This run uses the IHP SG13G2 PDK with a modified .lib file. The gates' delay, capacitance and power values were changed, so the results differ from those of the original IHP SG13G2. The other PDK files (.lef, .gds, wire RC) are unchanged.

$ cat config.mk
export PLATFORM = ihp-sg13g2
export DESIGN_NAME = uart_apb_sequencer
export DESIGN_NICKNAME = d
export VERILOG_FILES = /design/src/rtl/uart_apb_sequencer.sv
export SDC_FILE = /design/constraint.sdc
export NUM_CORES = 1
export LEC_CHECK = 0
export BUFFER_PORTS_ARGS = -buffer_cell sg13g2_buf_2
export CAP_MARGIN = 15
export CORE_UTILIZATION = 53
export DETAILED_ROUTE_END_ITERATION = 7
export GPL_TIMING_DRIVEN = 0
export LIB_FILES = /design/modified/sg13g2_stdcell_typ_1p20V_25C.lib
export MAX_ROUTING_LAYER = Metal4
export PLACE_DENSITY = 0.92
export SYNTH_ARGS = -nofsm -noshare
export SYNTH_HDL_FRONTEND = slang
export SYNTH_SLANG_ARGS = --single-unit
export TNS_END_PERCENT = 100
$ cat constraint.sdc
create_clock -name PCLK -period 1.1 [get_ports PCLK]
set_input_delay 0.22 -clock PCLK [delete_from_list [all_inputs] [get_ports PCLK]]
set_output_delay 0.22 -clock PCLK [all_outputs]
set_load 0.1 [all_outputs]
$ cat src/rtl/uart_apb_sequencer.sv
// APB master that programs a CoreUARTapb and then shuttles bytes by polling its status register.
// Optional `UART_SEQ_RR_ARB_EN: round-robin RX/TX arbitration (default: RX has fixed priority).
module uart_apb_sequencer #(
   parameter int         POLL_GAP   = 4,
   parameter logic [4:0] ADDR_TX    = 5'h00,
   parameter logic [4:0] ADDR_RX    = 5'h04,
   parameter logic [4:0] ADDR_CTRL1 = 5'h08,
   parameter logic [4:0] ADDR_CTRL2 = 5'h0C,
   parameter logic [4:0] ADDR_STAT  = 5'h10
) (
   input  logic        PCLK,
   input  logic        PRESETN,
   input  logic [12:0] cfg_baud,
   input  logic        cfg_bit8,
   input  logic        cfg_parity_en,
   input  logic        cfg_odd_n_even,
   input  logic        cfg_start,
   output logic        cfg_done,
   output logic        PSEL,
   output logic        PENABLE,
   output logic        PWRITE,
   output logic [4:0]  PADDR,
   output logic [7:0]  PWDATA,
   input  logic [7:0]  PRDATA,
   input  logic        PREADY,
   input  logic [7:0]  tx_data,
   input  logic        tx_valid,
   output logic        tx_ready,
   output logic [7:0]  rx_data,
   output logic        rx_valid,
   input  logic        rx_ready,
   output logic [2:0]  err_flags,
   input  logic        err_clr,
   output logic        busy
);
   localparam int GW = (POLL_GAP > 2) ? $clog2(POLL_GAP) : 1;
   localparam logic [GW-1:0] GAP_LAST = GW'(POLL_GAP - 1);

   typedef enum logic [2:0] {IDLE, WR_CTRL1, WR_CTRL2, POLL, GAP, RD_RX, WR_TX} state_t;

   state_t        state, nxt;
   logic          launch;
   logic [12:0]   baud_q;
   logic          bit8_q, par_q, odd_q, cfg_pend;
   logic [GW-1:0] gap_cnt;
   logic          xfer_done, cfg_acc, cfg_req, rx_pend, tx_pend, pick_rx;
   logic [7:0]    ctrl1_data;
   logic [4:0]    nxt_addr;
   logic          nxt_wr;
   logic [7:0]    nxt_data;
   logic          unused_prdata;

   assign busy          = PSEL;
   assign xfer_done     = PENABLE && PREADY;
   assign cfg_acc       = cfg_start && (state != WR_CTRL1) && (state != WR_CTRL2);
   assign cfg_req       = cfg_acc || cfg_pend;
   assign ctrl1_data    = cfg_acc ? cfg_baud[7:0] : baud_q[7:0];
   // A full holding register masks RXRDY, which is the consumer backpressure.
   assign rx_pend       = PRDATA[1] && !rx_valid;
   assign tx_pend       = PRDATA[0] && tx_valid;
   assign unused_prdata = ^PRDATA[7:5];

`ifdef UART_SEQ_RR_ARB_EN
   logic last_tx;
   assign pick_rx = rx_pend && (!tx_pend || last_tx);
`else
   assign pick_rx = rx_pend;
`endif

   always_comb begin
      nxt    = state;
      launch = 1'b0;
      case (state)
         IDLE:     if (cfg_acc) begin nxt = WR_CTRL1; launch = 1'b1; end
         WR_CTRL1: if (xfer_done) begin nxt = WR_CTRL2; launch = 1'b1; end
         WR_CTRL2: if (xfer_done) begin nxt = POLL; launch = 1'b1; end
         POLL: if (xfer_done) begin
            launch = 1'b1;
            if (cfg_req)            nxt = WR_CTRL1;
            else if (pick_rx)       nxt = RD_RX;
            else if (tx_pend)       nxt = WR_TX;
            else if (POLL_GAP == 0) nxt = POLL;
            else begin              nxt = GAP; launch = 1'b0; end
         end
         GAP: begin
            if (cfg_req)                    begin nxt = WR_CTRL1; launch = 1'b1; end
            else if (gap_cnt == GAP_LAST)   begin nxt = POLL; launch = 1'b1; end
         end
         RD_RX, WR_TX: if (xfer_done) begin
            launch = 1'b1;
            nxt    = cfg_req ? WR_CTRL1 : POLL;
         end
         default: nxt = IDLE;
      endcase
   end

   always_comb begin
      nxt_addr = ADDR_STAT;
      nxt_wr   = 1'b0;
      nxt_data = 8'h00;
      case (nxt)
         WR_CTRL1: begin nxt_addr = ADDR_CTRL1; nxt_wr = 1'b1; nxt_data = ctrl1_data; end
         WR_CTRL2: begin nxt_addr = ADDR_CTRL2; nxt_wr = 1'b1;
                         nxt_data = {baud_q[12:8], odd_q, par_q, bit8_q}; end
         RD_RX:    nxt_addr = ADDR_RX;
         WR_TX:    begin nxt_addr = ADDR_TX; nxt_wr = 1'b1; nxt_data = tx_data; end
         default:  nxt_addr = ADDR_STAT;
      endcase
   end

   always_ff @(posedge PCLK or negedge PRESETN) begin
      if (!PRESETN) begin
         state     <= IDLE;
         PSEL      <= 1'b0;
         PENABLE   <= 1'b0;
         PWRITE    <= 1'b0;
         PADDR     <= '0;
         PWDATA    <= '0;
         cfg_done  <= 1'b0;
         tx_ready  <= 1'b0;
         rx_data   <= '0;
         rx_valid  <= 1'b0;
         err_flags <= '0;
         baud_q    <= '0;
         bit8_q    <= 1'b0;
         par_q     <= 1'b0;
         odd_q     <= 1'b0;
         cfg_pend  <= 1'b0;
         gap_cnt   <= '0;
`ifdef UART_SEQ_RR_ARB_EN
         last_tx   <= 1'b1;
`endif
      end else begin
         state    <= nxt;
         tx_ready <= 1'b0;
         if (rx_valid && rx_ready) rx_valid <= 1'b0;
         // A fresh error reported in the same cycle as err_clr survives the clear.
         err_flags <= (err_clr ? 3'b000 : err_flags) |
                      ((state == POLL && xfer_done) ? PRDATA[4:2] : 3'b000);
         if (cfg_acc) begin
            baud_q   <= cfg_baud;
            bit8_q   <= cfg_bit8;
            par_q    <= cfg_parity_en;
            odd_q    <= cfg_odd_n_even;
            cfg_pend <= 1'b1;
         end
         gap_cnt <= (state == GAP) ? gap_cnt + 1'b1 : '0;
         if (PSEL && !PENABLE) PENABLE <= 1'b1;
         if (xfer_done) begin
            PSEL    <= 1'b0;
            PENABLE <= 1'b0;
         end
         if (state == WR_CTRL2 && xfer_done) cfg_done <= 1'b1;
         if (state == RD_RX && xfer_done) begin
            rx_data  <= PRDATA;
            rx_valid <= 1'b1;
         end
         if (launch) begin
            PSEL    <= 1'b1;
            PENABLE <= 1'b0;
            PWRITE  <= nxt_wr;
            PADDR   <= nxt_addr;
            PWDATA  <= nxt_data;
            if (nxt == WR_CTRL1) begin
               cfg_done <= 1'b0;
               cfg_pend <= 1'b0;
            end
            if (nxt == WR_TX) tx_ready <= 1'b1;
`ifdef UART_SEQ_RR_ARB_EN
            if (nxt == RD_RX) last_tx <= 1'b0;
            if (nxt == WR_TX) last_tx <= 1'b1;
`endif
         end
      end
   end
endmodule

$ cat ihp-sg13g2_excerpts/config.mk
# Some lines of ihp-sg13g2/config.mk
# A value set with ?= is a default, which the design's own settings replace.
export DONT_USE_CELLS += \
sg13g2_lgcp_1 \
sg13g2_sighold \
sg13g2_slgcp_1 \
sg13g2_dfrbp_2
export CORE_MARGIN ?= 17.5
export PLACE_DENSITY ?= 0.65
export MIN_ROUTING_LAYER    ?= Metal2
export MAX_ROUTING_LAYER    ?= Metal5
$ cat ihp-sg13g2_excerpts/tech.lef
# Some lines of ihp-sg13g2/lef/sg13g2_tech.lef
LAYER Metal1
  TYPE ROUTING ;
  DIRECTION HORIZONTAL ;
  PITCH 0.42 ;
  WIDTH 0.16 ;
END Metal1
LAYER Metal2
  TYPE ROUTING ;
  DIRECTION VERTICAL ;
  PITCH 0.48 ;
  WIDTH 0.20 ;
END Metal2
LAYER Metal3
  TYPE ROUTING ;
  DIRECTION HORIZONTAL ;
  PITCH 0.42 ;
  WIDTH 0.20 ;
END Metal3
LAYER Metal4
  TYPE ROUTING ;
  DIRECTION VERTICAL ;
  PITCH 0.48 ;
  WIDTH 0.20 ;
END Metal4
LAYER Metal5
  TYPE ROUTING ;
  DIRECTION HORIZONTAL ;
  PITCH 0.42 ;
  WIDTH 0.20 ;
END Metal5
# Some lines of ihp-sg13g2/lef/sg13g2_stdcell.lef
SITE CoreSite
  CLASS CORE ;
  SIZE 0.48 BY 3.78 ;
END CoreSite
$ cat ihp-sg13g2_excerpts/setRC.tcl
# Some lines of ihp-sg13g2/setRC.tcl
# kohm/um and pF/um, for estimates until the routed wires are extracted.
set_layer_rc -layer Metal2 -resistance 2.53519E-03 -capacitance 1.69121E-04
set_layer_rc -layer Metal3 -resistance 1.54329E-03 -capacitance 1.82832E-04
set_layer_rc -layer Metal4 -resistance 6.31424E-04 -capacitance 1.66454E-04
set_layer_rc -layer Metal5 -resistance 6.84051E-04 -capacitance 8.57431E-05
set_wire_rc -signal -resistance 2.07259E-03 -capacitance 1.73072E-04
set_wire_rc -clock -resistance 2.48603E-03 -capacitance 1.44812E-04
$ cat ihp-sg13g2_excerpts/modified/cells.lib
/* modified .lib (not the original values) */
/* An excerpt, not the whole library; the values are the modified ones that the flow read. It holds,
   for a selection of cell families, the type with the most instances after synthesis of run 1. Some
   cells of the worst setup path after synthesis of run 1 are included. Delay tables are given for
   some arcs of that path, cut to the rows and columns near its slews and loads. Of an arc's
   conditions, only those that set its delay on the path are kept. The other tables are samples, cut
   to their first index points. Other cells, attributes and tables are omitted. */
/* /design/modified/sg13g2_stdcell_typ_1p20V_25C.lib (modified) */
library (sg13g2_stdcell_typ_1p20V_25C) {
  delay_model : table_lookup;
  capacitive_load_unit (1,pf);
  leakage_power_unit : "1pW";
  time_unit : "1ns";
  voltage_unit : "1V";
  nom_voltage : 1.2;
  power_lut_template (POWER_7x7ds1) {
    variable_1 : input_transition_time;
    variable_2 : total_output_net_capacitance;
  }
  lu_table_template (TIMING_DELAY_7x7ds1) {
    variable_1 : input_net_transition;
    variable_2 : total_output_net_capacitance;
  }
  power_lut_template (passive_POWER_7x1ds1) {
    variable_1 : input_transition_time;
  }
  cell (sg13g2_a21o_1) {
    area : 12.7008;
    pin (X) {
      direction : "output";
      function : "((A1*A2)+B1)";
      max_capacitance : 0.3;
      timing () {
        related_pin : "A2";
        timing_sense : positive_unate;
        timing_type : combinational;
        when : "!B1";
        cell_rise (TIMING_DELAY_7x7ds1) {
          index_1 ("0.0186, 0.0966, 0.174");
          index_2 ("0.001, 0.0234");
          values ( \
            "0.0508145, 0.0931668", \
            "0.0707466, 0.113353", \
            "0.0853026, 0.128566" \
          );
        }
      }
    }
    pin (A1) {
      direction : "input";
      capacitance : 0.00385896;
    }
    pin (A2) {
      direction : "input";
      capacitance : 0.00398642;
    }
    pin (B1) {
      direction : "input";
      capacitance : 0.00373691;
    }
  }
  cell (sg13g2_a22oi_1) {
    area : 10.8486;
    cell_leakage_power : 72.2098;
    pin (Y) {
      direction : "output";
      function : "!((A1*A2)+(B1*B2))";
      max_capacitance : 0.3;
      internal_power () {
        related_pin : "B2";
        rise_power (POWER_7x7ds1) {
          index_1 ("0.0186, 0.0966, 0.174");
          index_2 ("0.001, 0.0234, 0.039");
          values ( \
            "0.00194371, 0.00212725, 0.00211839", \
            "0.0017448, 0.00195741, 0.00200279", \
            "0.00178417, 0.00194283, 0.00193642" \
          );
        }
      }
    }
    pin (A1) {
      direction : "input";
      capacitance : 0.00440713;
    }
    pin (A2) {
      direction : "input";
      capacitance : 0.00439588;
    }
    pin (B1) {
      direction : "input";
      capacitance : 0.00431378;
    }
    pin (B2) {
      direction : "input";
      capacitance : 0.00428185;
    }
  }
  cell (sg13g2_and2_1) {
    area : 9.072;
    cell_leakage_power : 59.1723;
    pin (X) {
      direction : "output";
      function : "(A*B)";
      max_capacitance : 0.3;
      timing () {
        related_pin : "B";
        timing_sense : positive_unate;
        timing_type : combinational;
        cell_rise (TIMING_DELAY_7x7ds1) {
          index_1 ("0.0966, 0.174, 0.3294");
          index_2 ("0.001, 0.0234");
          values ( \
            "0.0743009, 0.125132", \
            "0.0896878, 0.141394", \
            "0.111883, 0.165431" \
          );
        }
      }
    }
    pin (A) {
      direction : "input";
      capacitance : 0.00244086;
    }
    pin (B) {
      direction : "input";
      capacitance : 0.00243468;
    }
  }
  cell (sg13g2_buf_1) {
    area : 7.2576;
    cell_leakage_power : 49.6426;
    pin (X) {
      direction : "output";
      function : "A";
      max_capacitance : 0.3;
    }
    pin (A) {
      direction : "input";
      capacitance : 0.00271607;
    }
  }
  cell (sg13g2_buf_8) {
    area : 23.5872;
    pin (X) {
      direction : "output";
      function : "A";
      max_capacitance : 2.4;
      timing () {
        related_pin : "A";
        timing_sense : positive_unate;
        timing_type : combinational;
        cell_rise (TIMING_DELAY_7x7ds1) {
          index_1 ("0.0186, 0.0966, 0.174");
          index_2 ("0.001, 0.1872, 0.312");
          values ( \
            "0.0324048, 0.0746524, 0.100095", \
            "0.0543335, 0.0972631, 0.12262", \
            "0.0686001, 0.112668, 0.13797" \
          );
        }
      }
    }
    pin (A) {
      direction : "input";
      capacitance : 0.0102789;
    }
  }
  cell (sg13g2_dfrbpq_1) {
    area : 48.9888;
    cell_leakage_power : 296.099;
    pin (Q) {
      direction : "output";
      function : "IQ";
      max_capacitance : 0.3;
      timing () {
        related_pin : "CLK";
        timing_sense : non_unate;
        timing_type : rising_edge;
        cell_rise (TIMING_DELAY_7x7ds1) {
          index_1 ("0.0186, 0.0966");
          index_2 ("0.108, 0.18, 0.3");
          values ( \
            "0.43347, 0.622688, 0.937906", \
            "0.469554, 0.658892, 0.974728" \
          );
        }
      }
    }
    pin (CLK) {
      direction : "input";
      capacitance : 0.00329592;
      internal_power () {
        rise_power (passive_POWER_7x1ds1) {
          index_1 ("0.0186, 0.0966");
          values ( \
            "0.0079537, 0.00767556" \
          );
        }
      }
    }
    pin (D) {
      direction : "input";
      capacitance : 0.00168935;
    }
    pin (RESET_B) {
      direction : "input";
      capacitance : 0.00605313;
    }
    ff (IQ,IQN) {
      clear : "RESET_B'";
      clocked_on : "CLK";
      next_state : "D";
    }
  }
  cell (sg13g2_inv_1) {
    area : 5.4432;
    cell_leakage_power : 36.5419;
    pin (Y) {
      direction : "output";
      function : "!(A)";
      max_capacitance : 0.3;
      timing () {
        related_pin : "A";
        timing_sense : negative_unate;
        timing_type : combinational;
        cell_rise (TIMING_DELAY_7x7ds1) {
          index_1 ("0.0186, 0.0966");
          index_2 ("0.001, 0.0234");
          values ( \
            "0.0156292, 0.0645216", \
            "0.0302734, 0.096808" \
          );
        }
      }
    }
    pin (A) {
      direction : "input";
      capacitance : 0.00295347;
    }
  }
  cell (sg13g2_mux2_1) {
    area : 18.144;
    cell_leakage_power : 162.584;
    pin (X) {
      direction : "output";
      function : "(!S*A0)+(S*A1)";
      max_capacitance : 0.3;
      timing () {
        related_pin : "A0";
        timing_sense : positive_unate;
        timing_type : combinational;
        cell_rise (TIMING_DELAY_7x7ds1) {
          index_1 ("0.0186, 0.0966, 0.174");
          index_2 ("0.001, 0.0234");
          values ( \
            "0.0777625, 0.147273", \
            "0.112718, 0.182556", \
            "0.136505, 0.207222" \
          );
        }
      }
      internal_power () {
        related_pin : "S";
        rise_power (POWER_7x7ds1) {
          index_1 ("0.0186, 0.0966, 0.174");
          index_2 ("0.001, 0.0234");
          values ( \
            "0.00535529, 0.00557985", \
            "0.0053014, 0.00551457", \
            "0.005283, 0.00545439" \
          );
        }
      }
    }
    pin (A0) {
      direction : "input";
      capacitance : 0.00308641;
    }
    pin (A1) {
      direction : "input";
      capacitance : 0.00320192;
    }
    pin (S) {
      direction : "input";
      capacitance : 0.00560584;
    }
  }
  cell (sg13g2_nand2_1) {
    area : 7.2576;
    pin (Y) {
      direction : "output";
      function : "!(A*B)";
      max_capacitance : 0.3;
      timing () {
        related_pin : "A";
        timing_sense : negative_unate;
        timing_type : combinational;
        cell_fall (TIMING_DELAY_7x7ds1) {
          index_1 ("0.3294, 0.6408, 1.263");
          index_2 ("0.001, 0.0234, 0.039, 0.0648");
          values ( \
            "0.0475004, 0.146578, 0.192712, 0.25963", \
            "0.0616957, 0.193643, 0.252507, 0.333137", \
            "0.0814667, 0.261261, 0.338807, 0.443817" \
          );
        }
      }
    }
    pin (A) {
      direction : "input";
      capacitance : 0.0032611;
    }
    pin (B) {
      direction : "input";
      capacitance : 0.00336528;
    }
  }
  cell (sg13g2_nand3_1) {
    area : 9.072;
    cell_leakage_power : 53.1827;
    pin (Y) {
      direction : "output";
      function : "!(A*B*C)";
      max_capacitance : 0.3;
    }
    pin (A) {
      direction : "input";
      capacitance : 0.00325414;
    }
    pin (B) {
      direction : "input";
      capacitance : 0.00340072;
    }
    pin (C) {
      direction : "input";
      capacitance : 0.00336646;
    }
  }
  cell (sg13g2_nor2_1) {
    area : 7.2576;
    cell_leakage_power : 38.1448;
    pin (Y) {
      direction : "output";
      function : "!(A+B)";
      max_capacitance : 0.3;
      timing () {
        related_pin : "B";
        timing_sense : negative_unate;
        timing_type : combinational;
        cell_rise (TIMING_DELAY_7x7ds1) {
          index_1 ("0.0186, 0.0966, 0.174");
          index_2 ("0.001, 0.0234");
          values ( \
            "0.0329626, 0.156132", \
            "0.054236, 0.188965", \
            "0.065727, 0.219898" \
          );
        }
      }
    }
    pin (A) {
      direction : "input";
      capacitance : 0.00310149;
    }
    pin (B) {
      direction : "input";
      capacitance : 0.00297744;
    }
  }
  cell (sg13g2_o21ai_1) {
    area : 9.072;
    cell_leakage_power : 55.7216;
    pin (Y) {
      direction : "output";
      function : "!((A1+A2)*B1)";
      max_capacitance : 0.3;
      timing () {
        related_pin : "A2";
        timing_sense : negative_unate;
        timing_type : combinational;
        cell_fall (TIMING_DELAY_7x7ds1) {
          index_1 ("0.0186, 0.0966");
          index_2 ("0.001, 0.0234");
          values ( \
            "0.0224138, 0.0761936", \
            "0.0356624, 0.0961824" \
          );
        }
      }
    }
    pin (A1) {
      direction : "input";
      capacitance : 0.00316926;
    }
    pin (A2) {
      direction : "input";
      capacitance : 0.00314016;
    }
    pin (B1) {
      direction : "input";
      capacitance : 0.00301705;
    }
  }
  cell (sg13g2_or4_1) {
    area : 14.5152;
    cell_leakage_power : 107.975;
    pin (X) {
      direction : "output";
      function : "(A+B+C+D)";
      max_capacitance : 0.3;
      timing () {
        related_pin : "A";
        timing_sense : positive_unate;
        timing_type : combinational;
        cell_rise (TIMING_DELAY_7x7ds1) {
          index_1 ("0.0186, 0.0966");
          index_2 ("0.001, 0.0234, 0.039");
          values ( \
            "0.049987, 0.101521, 0.134218", \
            "0.0818662, 0.133287, 0.165995" \
          );
        }
      }
    }
    pin (A) {
      direction : "input";
      capacitance : 0.00251021;
    }
    pin (B) {
      direction : "input";
      capacitance : 0.00242224;
    }
    pin (C) {
      direction : "input";
      capacitance : 0.00239046;
    }
    pin (D) {
      direction : "input";
      capacitance : 0.00231082;
    }
  }
  cell (sg13g2_tielo) {
    area : 7.2576;
    cell_leakage_power : 35.8658;
    pin (L_LO) {
      direction : "output";
      function : "0";
    }
  }
  cell (sg13g2_xnor2_1) {
    area : 14.5152;
    cell_leakage_power : 136.337;
    pin (Y) {
      direction : "output";
      function : "!(A^B)";
      max_capacitance : 0.3;
      timing () {
        related_pin : "A";
        timing_sense : non_unate;
        timing_type : combinational;
        cell_rise (TIMING_DELAY_7x7ds1) {
          index_1 ("0.0186, 0.0966, 0.174");
          index_2 ("0.001, 0.0234, 0.039");
          values ( \
            "0.0407971, 0.139811, 0.20726", \
            "0.0614534, 0.163937, 0.231659", \
            "0.0742854, 0.184775, 0.253082" \
          );
        }
      }
    }
    pin (A) {
      direction : "input";
      capacitance : 0.00787051;
    }
    pin (B) {
      direction : "input";
      capacitance : 0.00712363;
    }
  }
}
The following results are with the modified .lib, not the original.
* The excerpt's cells in the synthesized netlist of run 1
** Instances and area
- dfrbpq_1 :: number 50, area 2449.4 um^2
- mux2_1 :: number 26, area 471.7 um^2
- o21ai_1 :: number 15, area 136.1 um^2
- a22oi_1 :: number 13, area 141.0 um^2
- nand3_1 :: number 12, area 108.9 um^2
- nand2_1 :: number 11, area 79.8 um^2
- inv_1 :: number 11, area 59.9 um^2
- nor2_1 :: number 9, area 65.3 um^2
- a21o_1 :: number 8, area 101.6 um^2
- buf_1 :: number 8, area 58.1 um^2
- and2_1 :: number 7, area 63.5 um^2
- buf_8 :: number 2, area 47.2 um^2
- or4_1 :: number 2, area 29.0 um^2
- xnor2_1 :: number 2, area 29.0 um^2
- tielo :: number 1, area 7.3 um^2
- types not in the excerpt (14) :: number 40, area 420.9 um^2
- total :: number 217, area 4268.8 um^2

* Worst setup path after synthesis of run 1, arc by arc
Ideal clock, no wire load.
** Launch
- Path type :: register -> register
- Clock arrival at the launching flip-flop :: 0.0000 ns
** Arc by arc
- dfrbpq_1 :: pins CLK -> Q, edge in and out rise -> rise, input transition 0.0000 ns, fanout 5, load 0.1122 pF, cell delay 0.4360 ns
- nand2_1 :: pins A -> Y, edge in and out rise -> fall, input transition 0.4363 ns, fanout 8, load 0.0273 pF, cell delay 0.1755 ns
- nor2_1 :: pins B -> Y, edge in and out fall -> rise, input transition 0.1375 ns, fanout 2, load 0.0058 pF, cell delay 0.0914 ns
- o21ai_1 :: pins A2 -> Y, edge in and out rise -> fall, input transition 0.0800 ns, fanout 1, load 0.0042 pF, cell delay 0.0413 ns
- a221oi_1 :: pins A2 -> Y, edge in and out fall -> rise, input transition 0.0255 ns, fanout 6, load 0.0182 pF, cell delay 0.1649 ns
- and2_1 :: pins B -> X, edge in and out rise -> rise, input transition 0.1757 ns, fanout 1, load 0.0104 pF, cell delay 0.1118 ns
- buf_8 :: pins A -> X, edge in and out rise -> rise, input transition 0.0424 ns, fanout 10, load 0.0364 pF, cell delay 0.0472 ns
- a21o_1 :: pins A2 -> X, edge in and out rise -> rise, input transition 0.0188 ns, fanout 1, load 0.0017 pF, cell delay 0.0522 ns
** At the end point
- Arrival time :: 1.1201 ns
- Data required time :: 0.9919 ns
- Slack :: -0.1282 ns

The following results are with the modified .lib, not the original.
==> results of run 1 <==
power by group:
part | internal (mW) | total, mW | switching, mW
sequential | 2.58 | 2.87 | 0.287
clock | 0.331 | 0.799 | 0.467
combinational | 1.01 | 3.73 | 2.72
total | 3.93 | 7.40 | 3.48
synthesized netlist by cell type:
master    count
xnor2_1       2
dfrbpq_1     50
buf_8         2
nand2b_1      6
nor3_1        1
nand4_1       5
and3_1        1
nand3_1      12
nand2_1      11
nor2b_2       1
a221oi_1      1
o21ai_1      15
and4_1        1
a22oi_1      13
a21o_1        8
a21oi_1       8
buf_1         8
buf_4         3
and2_1        7
nor2b_1       5
tielo         1
nor2_1        9
buf_2         3
mux2_1       26
inv_1        11
or2_1         1
or4_1         2
nand3b_1      2
or3_1         2
layout make-up:
type                    instances  area share (%)
multi-input cells             139            30.2
repair buffers                 90            15.0
inverters                      11            1.17
plain buffers                  16            3.36
clock buffers                  15            3.50
flip-flops and latches         50            46.4
tie cells                       2           0.274
metal layers:
metal   track usage (%)  vias up  part of all wire [%]
Metal2             23.3      934                    55
Metal1                -     1007                     -
Metal4                0        0                   5.4
Metal5                -        -                     0
Metal3             11.3       84                    39
state kept, by name, summed over array words and instances (netlist names):
signal	cells
PSEL	1
baud_q	13
cfg_done	1
cfg_pend	1
PWDATA	8
state	3
odd_q	1
PWRITE	1
rx_valid	1
par_q	1
rx_data	8
bit8_q	1
tx_ready	1
err_flags	3
gap_cnt	2
PENABLE	1
PADDR	3
timing repair:
| item | CTS | global route |
|---|---|---|
| hold endpoints to repair | 0 | 0 |
| pin swaps | 2 | 2 |
| endpoints found under the setup margin | 10 | 22 |
| resized for setup | 8 | 11 |
| setup buffers | 2 | 6 |
| gates cloned | 0 | 0 |
cells in the final DEF (no fill, tap or decap), drive strengths merged:
master    n
buf     121
a221oi    1
nand3b    2
and2      7
nor3      1
or3       2
tielo     2
nor2b     6
inv      11
nand4     5
or2       1
xnor2     2
and3      1
nand2    11
mux2     26
a21oi     8
dfrbpq   50
and4      1
nand3    12
o21ai    15
nor2      9
or4       2
a22oi    13
a21o      8
nand2b    6
metrics by stage:
stage | power [mW] | setup TNS, ns | utilization [%]
after floorplan | 5.57 | 0 | -
after global placement | 6.22 | -0.0839 | 63.0
after detailed placement | 6.39 | -1.32 | 64.4
after CTS | 7.27 | 0 | 67.2
after global routing | 7.78 | -0.00427 | 68.2
final | 7.40 | 0 | 68.2
worst min path at each step:
stage | startpoint | to | slack (ns)
6_report | rx_ready | rx_valid | 0.21
5_1_grt | rx_ready | rx_valid | 0.20
4_1_cts | rx_ready | rx_valid | 0.20
3_5_place_dp | PADDR[4] | PADDR[4] | 0.25
3_3_place_gp | PADDR[4] | PADDR[4] | 0.23
2_1_floorplan | bit8_q | PWDATA[0] | 0.29
logic make-up (layout without fill, tap and decap cells):
logic type / Yosys count / count (layout) / synth area share, %
buffers and inverters: 27 / 132 / 5.53
xor gates and xnor gates: 2 / 2 / 0.680
AOI/OAI and AO/OA: 45 / 45 / 10.9
and+or+nand+nor: 66 / 66 / 14.3
muxes: 26 / 26 / 11.1
DFF: 50 / 50 / 57.4
other: 1 / 2 / 0.170
critical path, stage by stage, from the launching register on:
cell and delay [ns]:
dfrbpq_2 0.18, buf_8 0.04, buf_4 0.05, xnor2_1 0.08
o21ai_1 0.07, buf_4 0.06, buf_2 0.06, buf_2 0.06
buf_2 0.09, mux2_1 0.19, a21o_1 0.07
==> impl_summary.txt, run 1 <==
----------------------------------------------------
[Run status]
  Outcome ... complete, no violations

[Flow run]
  Max-capacitance violation count ... 0

[Logic synthesis]
  Top cell type's share of synthesized area ... 57.4%
  Post-synthesis average cell area ... 19.7 µm²
  Main area contributors after synthesis ... dfrbpq_1, mux2_1, a22oi_1
  Portion of the post-synthesis area used by sequential elements ... 57.4%
  Summed instance area of the synthesized netlist ... 0.00427 mm²
  Cell type with the largest total area after synthesis ... dfrbpq_1
  Unique masters post-synth ... 29
  Synthesized flop and latch total ... 50
  Yosys synthesis warning count ... 1
  Post-synthesis cell count ... 217

[Die]
  I/O pin count ... 70
  Area of the core ... 0.00776 mm²
  Starting utilization of the core area ... 55.0%
  Number of tapcells ... 0
  Die outline width ... 125 µm
  DIE AREA ... 0.0156 mm²
  Overall die height ... 125 µm
  Number of rows in the core area ... 23

[CTS]
  CTS Hold Buffers Added ... 0
  CTS Buffer Depth ... 2
  CTS clock-pin slew for the worst setup and hold paths ... 0.03 ns
  Later-pin clock latency in the skew report ... 0.14 ns
  Sinks on Clock Net ... 50
  Cts bufs inserted ... 9
  TritonCTS clock tree ... built
  H-tree Lvls ... 3
  Root Buffer ... buf_4

[Global routing]
  Vias in the first global route ... 2086
  Pin count of the biggest net entering global routing ... 9
  Overall fraction of global-route tracks in use ... 11.5%
  Number of antenna violations at the first check in global routing ... 0
  GRT Residual Overflow ... 0
  Wire length of the first global-routing pass ... 14.0 mm

[Critical path]
  Last element of the critical path ... PWDATA[4]
  Kind of critical path ... flop to flop
  CP Max Fanout ... 8
  Type of element launching the critical path ... flop
  Register-to-Register Setup Slack ... 0.05 ns
  Start point of the critical path ... state[0]
  Worst reg2reg path depth ... 10
  Critical register-to-register path startpoint ... state[0]
  Reg2Reg Capture Point ... PWDATA[4]
  Kind of capture point of the worst setup path ... flop
  Data arrival time of the critical path ... 1.08 ns
  Required time at the worst-slack endpoint ... 1.13 ns

[Placement]
  Final Wtd Congestion ... 0.643
  Dpl hpwl ... 6.80 mm
  Placed cell count ... 300
  Post-DP Area ... 0.00500 mm²
  I/O Buffers ... 67
  Placement Setup Slack ... -0.172 ns

[STA]
  Shortest clock period the worst path allows after layout ... 1.05 ns
  Final clock skew ... 0.00451 ns
  Final setup violating endpoints ... 0
  Count of pins over their slew limit ... 0
  Max-fanout violation count ... 0
  Hold WS ... 0.211 ns
  Headroom to the max-slew limit ... 92.3%
  Max Clock Freq ... 0.949 GHz
  Smallest setup slack after layout ... 0.0465 ns
  Final worst-path cycle share ... 95.8%
  Slew @ Worst Pin ... 0.194 ns
  Final hold vios ... 0

[Cells and area]
  Share of cells above drive strength 1 ... 34.4%
  Fill count ... 339
  Non-filler instance count after layout ... 323
  Summed area of non-filler cells in the final layout ... 0.00529 mm²
  Total area of multi-input combinational cells ... 0.00160 mm²
  Antenna fix cells ... 0
  Synthesis-to-finish area growth ... 24.0%
  Sequential cell area ... 0.00246 mm²
  Post-layout nets ... 358

[Pwr]
  Power density normalized to cell area ... 1400 mW/mm²
  Max VDD drop ... 18400 µV
  Cell leakage power ... 116 nW

[Routing]
  Post-route DRC ... 0
  Wire length on Metal3 ... 3.70 mm
  Detailed router's first-iteration violation count ... 162
  Vias per std cell ... 6.27
  Average wire length per cell after detail routing ... 29.0 µm
  DR WL Metal4 ... 509 µm
  Wirelength, routed ... 9.37 mm
  Wl on Metal2 ... 5.16 mm
  Antenna violation net count after detailed routing ... 0
  First-pass DRT Iterations ... 4
  Total via count in the routed design ... 2025

[Hold path]
  Class of the tightest hold or removal check ... input pin to flop
  Hold depth ... 3

----------------------------------------------------
Note: power is estimated with default switching activity, not from simulation.
==> run 2: changes to the inputs <==
==> constraint.sdc (replaced) <==
create_clock -name PCLK -period 1.07 [get_ports PCLK]
set_input_delay 0.214 -clock PCLK [delete_from_list [all_inputs] [get_ports PCLK]]
set_output_delay 0.214 -clock PCLK [all_outputs]
set_load 0.1 [all_outputs]
The following results are with the modified .lib, not the original.
==> run 2 against run 1 <==
Wire length decreased by 2.2%. Global-route usage about the same. Via count decreased by 0.69%. Clock power increased by 4.0%. Clock skew about the same. Largest power group unchanged. Total power increased by 2.9%.
==> impl_summary.txt, run 2 (same netlist as run 1, synthesis figures left out) <==
----------------------------------------------------
[Run status]
  Outcome ... complete, no violations

[Routing]
  Antenna violation net count after detailed routing ... 0 (unchanged)
  First-pass DRT Iterations ... 4 (unchanged)
  Total via count in the routed design ... 2011 (-0.69%)
  Post-route DRC ... 0 (unchanged)
  Vias per std cell ... 6.21 (-1.0%)
  Wirelength, routed ... 9.17 mm (-2.2%)
  Average wire length per cell after detail routing ... 28.3 µm (-2.5%)
  Detailed router's first-iteration violation count ... 214 (+32%)

[Placement]
  I/O Buffers ... 67 (unchanged)
  Post-DP Area ... 0.00500 mm² (unchanged)
  Placement Setup Slack ... -0.202 ns (-0.0300 ns)
  Dpl hpwl ... 6.80 mm (unchanged)
  Final Wtd Congestion ... 0.643 (unchanged)

[STA]
  Final clock skew ... 0.00484 ns (+0.000336 ns)
  Headroom to the max-slew limit ... 92.6% (+0.28 points)
  Shortest clock period the worst path allows after layout ... 1.03 ns (-0.0266 ns)
  Final setup violating endpoints ... 0 (unchanged)
  Final worst-path cycle share ... 96.0% (+0.20 points)
  Max-fanout violation count ... 0 (unchanged)
  Max Clock Freq ... 0.974 GHz (+2.6%)
  Smallest setup slack after layout ... 0.0431 ns (-0.00338 ns)
  Final hold vios ... 0 (unchanged)
  Unrepaired setup endpoints after global routing ... false
  Slew @ Worst Pin ... 0.187 ns (-0.00701 ns)
  Count of pins over their slew limit ... 0 (unchanged)

[Global routing]
  Number of antenna violations at the first check in global routing ... 0 (unchanged)
  Metal4 demand-to-capacity share in global routing ... 0% (unchanged)
  GRT Residual Overflow ... 0 (unchanged)
  Wire length of the first global-routing pass ... 13.9 mm (-0.61%)
  Pin count of the biggest net entering global routing ... 9 (unchanged)
  GR peak layer ... Metal2
  Metal3 global-route usage ... 11.2% (-0.14 points)
  Vias in the first global route ... 2071 (-0.72%)
  Metal2 usage ... 23.4% (+0.15 points)
  Overall fraction of global-route tracks in use ... 11.5% (about the same)

[Critical path]
  Buffers & Inverters on Critical Path ... 6 (unchanged)
  Type of element launching the critical path ... flop
  Crit-path max cell delay ... 0.19 ns (about the same)
  Kind of critical path ... flop to flop
  Family with the most delay on the worst path ... buffers and inverters
  Register-to-Register Setup Slack ... 0.04 ns (about the same)
  Cell mode on critical path ... buf_2
  Worst path cell trace ... buf_8 > buf_8 > xnor2_1 > o21ai_1 > buf_4 > buf_2 > buf_2 > buf_2 > mux2_1 > a21o_1
  Slowest CP cell ... mux2_1
  Kind of capture point of the worst setup path ... flop
  Required time at the worst-slack endpoint ... 1.10 ns (-0.03 ns)
  CP Max Fanout ... 8 (unchanged)
  Data arrival time of the critical path ... 1.05 ns (-0.03 ns)

[Cells and area]
  Register with the most flip-flops ... baud_q
  Fill count ... 348 (+2.7%)
  Post-layout nets ... 359 (+0.28%)
  Max reg flops ... 13 (unchanged)
  Synthesis-to-finish area growth ... 24.4%
  Most common cell after layout, fill and taps aside ... buf_2
  Antenna fix cells ... 0 (unchanged)
  Top flop regs ... baud_q (13), PWDATA (8), rx_data (8)
  Share of cells above drive strength 1 ... 34.6% (+0.20 points)
  Most frequent cells in the layout ... buf_2, dfrbpq_1, mux2_1, buf_1, o21ai_1
  Summed area of non-filler cells in the final layout ... 0.00531 mm² (+0.34%)

[Pwr]
  Max VDD drop ... 19300 µV (+5.1%)
  Switching fraction of total power ... 46.8% (-0.17 points)
  Clock power share ... 10.9% (about the same)
  Total power ... 7.62 mW (+2.9%)
  Cell-internal power ... 4.05 mW (+3.2%)
  Power density normalized to cell area ... 1430 mW/mm² (+2.6%)
  Cell leakage power ... 115 nW (-1.3%)
  Part of the total power dissipated in sequential elements ... 38.6% (-0.2 points)
  Fraction of power consumed by combinational cells ... 50.5% (about the same)
  Switching component of the power ... 3.57 mW (+2.5%)

[Flow run]
  Max-capacitance violation count ... 0 (unchanged)

[Die]
  Area of the core ... 0.00776 mm² (unchanged)
  DIE AREA ... 0.0156 mm² (unchanged)
  Die outline width ... 125 µm (unchanged)
  Number of tapcells ... 0 (unchanged)
  Overall die height ... 125 µm (unchanged)
  Starting utilization of the core area ... 55.0% (unchanged)
  I/O pin count ... 70 (unchanged)
  Number of rows in the core area ... 23 (unchanged)

[CTS]
  Cts bufs inserted ... 9 (unchanged)
  H-tree Lvls ... 3 (unchanged)
  CTS Hold Buffers Added ... 0 (unchanged)
  Later-pin clock latency in the skew report ... 0.14 ns (about the same)
  TritonCTS clock tree ... built
  CTS Buffer Depth ... 2 (unchanged)
  CTS clock-pin slew for the worst setup and hold paths ... 0.03 ns (about the same)
  Root Buffer ... buf_4
  Sinks on Clock Net ... 50 (unchanged)

[Hold path]
  Class of the tightest hold or removal check ... input pin to flop

----------------------------------------------------
[run 2: worst paths after layout]
path                           from    endpoint  depth (start not counted)
max                        state[0]   PWDATA[4]                         10
min in group asynchronous   PRESETN  gap_cnt[1]                          2
min reg2reg                PADDR[4]    PADDR[4]                          2
max reg2reg                state[0]   PWDATA[4]                         10
min                        rx_ready    rx_valid                          3
max in group asynchronous   PRESETN   PWDATA[1]                          4
[run 2: cell type report]
cell class / count / area (µm²) / share of cell area [%]
sequential: 50 / 2460 / 46.3
multi-input combinational: 139 / 1600 / 30.1
timing repair buffer: 91 / 815 / 15.3
clock buffer: 15 / 185 / 3.48
buffer: 16 / 178 / 3.35
inverter: 11 / 61.7 / 1.16
tie: 2 / 14.5 / 0.273
[run 2: power groups by stage]
| stage | clock (mW) | sequential, mW | combinational (mW) |
|---|---|---|---|
| after CTS | 0.832 | 2.94 | 3.75 |
| after global routing | 0.910 | 3.00 | 4.08 |
| after global placement | 0 | 2.92 | 3.48 |
| after detailed placement | 0 | 2.95 | 3.63 |
| after floorplan | 0 | 4.29 | 1.44 |
| final | 0.831 | 2.94 | 3.85 |
[run 2: metal layers]
layer   vias to the layer above  wire [µm]
Metal5                        -          0
Metal3                       68       3720
Metal4                        0        290
Metal2                      938       5160
Metal1                     1005          -
[run 2: tightest hold or removal path, stage by stage]
cell,delay (ns)
buf_2,0.03
nand2b_1,0.04
nand2b_1,0.03
[run 2: what timing repair did]
action,in CTS,in global routing
gates resized for setup,12,9
pin swaps,4,4
setup buffers,6,3
endpoints found under the setup margin,21,21
[run 2: metrics by stage]
stage	instances	utilization, %	TNS (ns)	hold slack, ns
2_1_floorplan	218	-	0	0.288
3_5_place_dp	300	64.4	-1.65	0.246
4_1_cts	321	67.8	0	0.197
3_3_place_gp	285	63.0	-0.277	0.229
5_1_grt	324	68.4	0	0.188
6_report	324	68.4	0	0.203
==> run 3: changes to the inputs <==
--- a/config.mk
+++ b/config.mk
@@ -7,12 +7,13 @@
 export LEC_CHECK = 0
 export BUFFER_PORTS_ARGS = -buffer_cell sg13g2_buf_2
 export CAP_MARGIN = 15
-export CORE_UTILIZATION = 53
+export CORE_ASPECT_RATIO = 0.6
+export CORE_UTILIZATION = 45
 export DETAILED_ROUTE_END_ITERATION = 7
 export GPL_TIMING_DRIVEN = 0
 export LIB_FILES = /design/modified/sg13g2_stdcell_typ_1p20V_25C.lib
 export MAX_ROUTING_LAYER = Metal4
-export PLACE_DENSITY = 0.92
+export PLACE_DENSITY = 0.81
 export SYNTH_ARGS = -nofsm -noshare
 export SYNTH_HDL_FRONTEND = slang
 export SYNTH_SLANG_ARGS = --single-unit
==> constraint.sdc (replaced) <==
create_clock -name PCLK -period 1 [get_ports PCLK]
set_input_delay 0.2 -clock PCLK [delete_from_list [all_inputs] [get_ports PCLK]]
set_output_delay 0.2 -clock PCLK [all_outputs]
set_load 0.1 [all_outputs]
The following results are with the modified .lib, not the original.
==> run 3 against run 2 <==
Sequential share of layout area down 1.6 points. Hold slack worse by 0.019 ns. Combinational power up 15%. Highest routed layer unchanged.
==> impl_summary.txt, run 3 (same netlist as run 1, synthesis figures left out) <==
----------------------------------------------------
[Global routing]
  Pin count of the biggest net entering global routing ... 9 (unchanged)
  Number of antenna violations at the first check in global routing ... 0 (unchanged)
  Overall fraction of global-route tracks in use ... 9.97% (-1.5 points)
  Vias in the first global route ... 2086 (+0.72%)
  GRT Residual Overflow ... 0 (unchanged)
  Wire length of the first global-routing pass ... 14.0 mm (+0.83%)

[Pwr]
  Total power ... 8.45 mW (+11%)
  Max VDD drop ... 17700 µV (-8.4%)
  Power density normalized to cell area ... 1540 mW/mm² (+7.2%)
  Cell leakage power ... 154 nW (+34%)

[Critical path]
  Kind of critical path ... flop to flop
  Worst reg2reg path depth ... 11 (+1)
  Data arrival time of the critical path ... 1.02 ns (-0.03 ns)
  Family with the most delay on the worst path ... simple AND/OR/NAND/NOR gates
  Slowest CP cell ... dfrbpq_2
  Type of element launching the critical path ... flop
  Register-to-Register Setup Slack ... 0.003 ns (-0.04 ns)
  Buffers & Inverters on Critical Path ... 5 (-1)
  CP Max Fanout ... 8 (unchanged)
  Number of gates on the worst path with buffers counted ... 11 (+1)
  Worst path cell trace ... buf_4 > buf_4 > nor2_2 > a22oi_1 > nand4_1 > buf_4 > nor2_2 > and2_1 > buf_8 > buf_16 > a21o_1
  Kind of capture point of the worst setup path ... flop
  Critical register-to-register path startpoint ... state[1]
  Required time at the worst-slack endpoint ... 1.02 ns (-0.08 ns)
  Crit-path max cell delay ... 0.18 ns (about the same)
  Cell mode on critical path ... buf_4
  Reg2Reg Capture Point ... PWDATA[1]

[Cells and area]
  Register with the most flip-flops ... baud_q
  Post-layout nets ... 373 (+3.9%)
  Synthesis-to-finish area growth ... 28.8%
  Top flop regs ... baud_q (13), PWDATA (8), rx_data (8)
  Most frequent cells in the layout ... buf_2, dfrbpq_1, buf_1, mux2_1, buf_4
  End-of-flow core utilization ... 61.1% (-7.3 points)
  Max reg flops ... 13 (unchanged)
  Share of cells above drive strength 1 ... 33.6% (-0.94 points)
  Antenna fix cells ... 0 (unchanged)
  Summed area of non-filler cells in the final layout ... 0.00550 mm² (+3.5%)
  Most common cell after layout, fill and taps aside ... buf_2

[Die]
  Number of rows in the core area ... 19 (-17%)
  Overall die height ... 110 µm (-11%)
  DIE AREA ... 0.0178 mm² (+14%)
  Starting utilization of the core area ... 47.4% (-7.6 points)
  I/O pin count ... 70 (unchanged)
  Die outline width ... 161 µm (+29%)
  Area of the core ... 0.00900 mm² (+16%)
  Number of tapcells ... 0 (unchanged)

[STA]
  Final clock skew ... 0.00389 ns (-0.000948 ns)
  Max-fanout violation count ... 0 (unchanged)
  Headroom to the max-slew limit ... 92.7% (+0.16 points)
  Unrepaired setup endpoints after global routing ... true
  Final worst-path cycle share ... 99.7% (+3.8 points)
  Count of pins over their slew limit ... 0 (unchanged)
  Final hold vios ... 0 (unchanged)
  Final setup violating endpoints ... 0 (unchanged)
  Shortest clock period the worst path allows after layout ... 0.997 ns (-0.0296 ns)
  Total negative slack ... 0 ns (unchanged)
  Hold WS ... 0.184 ns (-0.0188 ns)
  Slew @ Worst Pin ... 0.183 ns (-0.00403 ns)
  Max Clock Freq ... 1.00 GHz (+3.0%)

[Routing]
  Total via count in the routed design ... 2005 (-0.30%)
  Vias per std cell ... 5.91 (-4.7%)
  Detailed router's first-iteration violation count ... 162 (-24%)
  Wirelength, routed ... 9.57 mm (+4.4%)
  Average wire length per cell after detail routing ... 28.2 µm (-0.20%)
  First-pass DRT Iterations ... 4 (unchanged)
  Antenna violation net count after detailed routing ... 0 (unchanged)
  Post-route DRC ... 0 (unchanged)

[Hold path]
  Start point of the worst hold path ... rx_ready
  Hold depth ... 3 (unchanged)
  Class of the tightest hold or removal check ... input pin to flop
  Endpoint of the worst hold-timing path ... rx_valid

[CTS]
  Later-pin clock latency in the skew report ... 0.13 ns (about the same)
  CTS clock-pin slew for the worst setup and hold paths ... 0.03 ns (about the same)
  CTS Buffer Depth ... 2 (unchanged)
  Cts bufs inserted ... 9 (unchanged)
  TritonCTS clock tree ... built
  H-tree Lvls ... 3 (unchanged)
  Sinks on Clock Net ... 50 (unchanged)
  Root Buffer ... buf_4

[Placement]
  I/O Buffers ... 67 (unchanged)
  Final Wtd Congestion ... 0.686 (+6.6%)
  Dpl hpwl ... 7.15 mm (+5.2%)
  Post-DP Area ... 0.00500 mm² (about the same)

[Flow run]
  Max-capacitance violation count ... 0 (unchanged)

[Run status]
  Outcome ... complete, no violations

----------------------------------------------------
[run 3: cell types whose count changed in the layout (fill, tap and decap cells not counted), sizes merged]
cell / before / now
buf: 122 / 137
[run 3: layer usage]
layer | GRT usage [%] | share of wire (%) | up-vias | wire (µm)
Metal5 | - | 0 | - | 0
Metal4 | 0 | 2.7 | 0 | 260
Metal3 | 13.2 | 49 | 55 | 4670
Metal2 | 15.7 | 49 | 917 | 4640
Metal1 | - | - | 1033 | -
[run 3: report_power, final]
group	switching (mW)	total [mW]	internal, mW
Sequential	0.312	3.15	2.84
Clock	0.498	0.871	0.373
Combinational	3.12	4.43	1.32
Total	3.93	8.45	4.53
[run 3: worst max-delay path by stage]
stage                            to  startpoint  slack (ns)
after floorplan           PWDATA[0]     PENABLE       0.004
after global placement    PWDATA[0]   PRDATA[1]       -0.06
after detailed placement  PWDATA[0]    state[0]       -0.30
after CTS                 PWDATA[0]    state[0]       0.004
after global routing      PWDATA[0]    state[1]       -0.04
final                     PWDATA[1]    state[1]       0.003
[run 3: layout make-up]
class | instances | area [µm²]
tie cells | 2 | 14.5
fillers | 456 | 3500
flip-flops and latches | 50 | 2460
inverters | 11 | 61.7
plain buffers | 16 | 191
repair buffers | 105 | 983
multi-input cells | 139 | 1600
clock buffers | 16 | 192
[run 3: worst register-to-register path, delay by kind of cell (launching register included)]
family | cells | stage delay, ns
buf+inv | 5 | 0.29
compound gates | 2 | 0.13
simple gates | 4 | 0.31
flops | 1 | 0.18
[run 3: repair_timing]
action / CTS / global route
gates cloned: 0 / 0
setup buffers: 7 / 17
hold buffers: 0 / 0
setup endpoints to repair: 31 / 15
pin swaps: 3 / 12
resized for setup: 16 / 13
[run 3: per-stage QoR]
step,cells,setup slack [ns]
finish,339,0.00269
global route,339,-0.0389
global placement,285,-0.0552
CTS,322,0.00367
floorplan,218,0.00409
detailed placement,300,-0.296
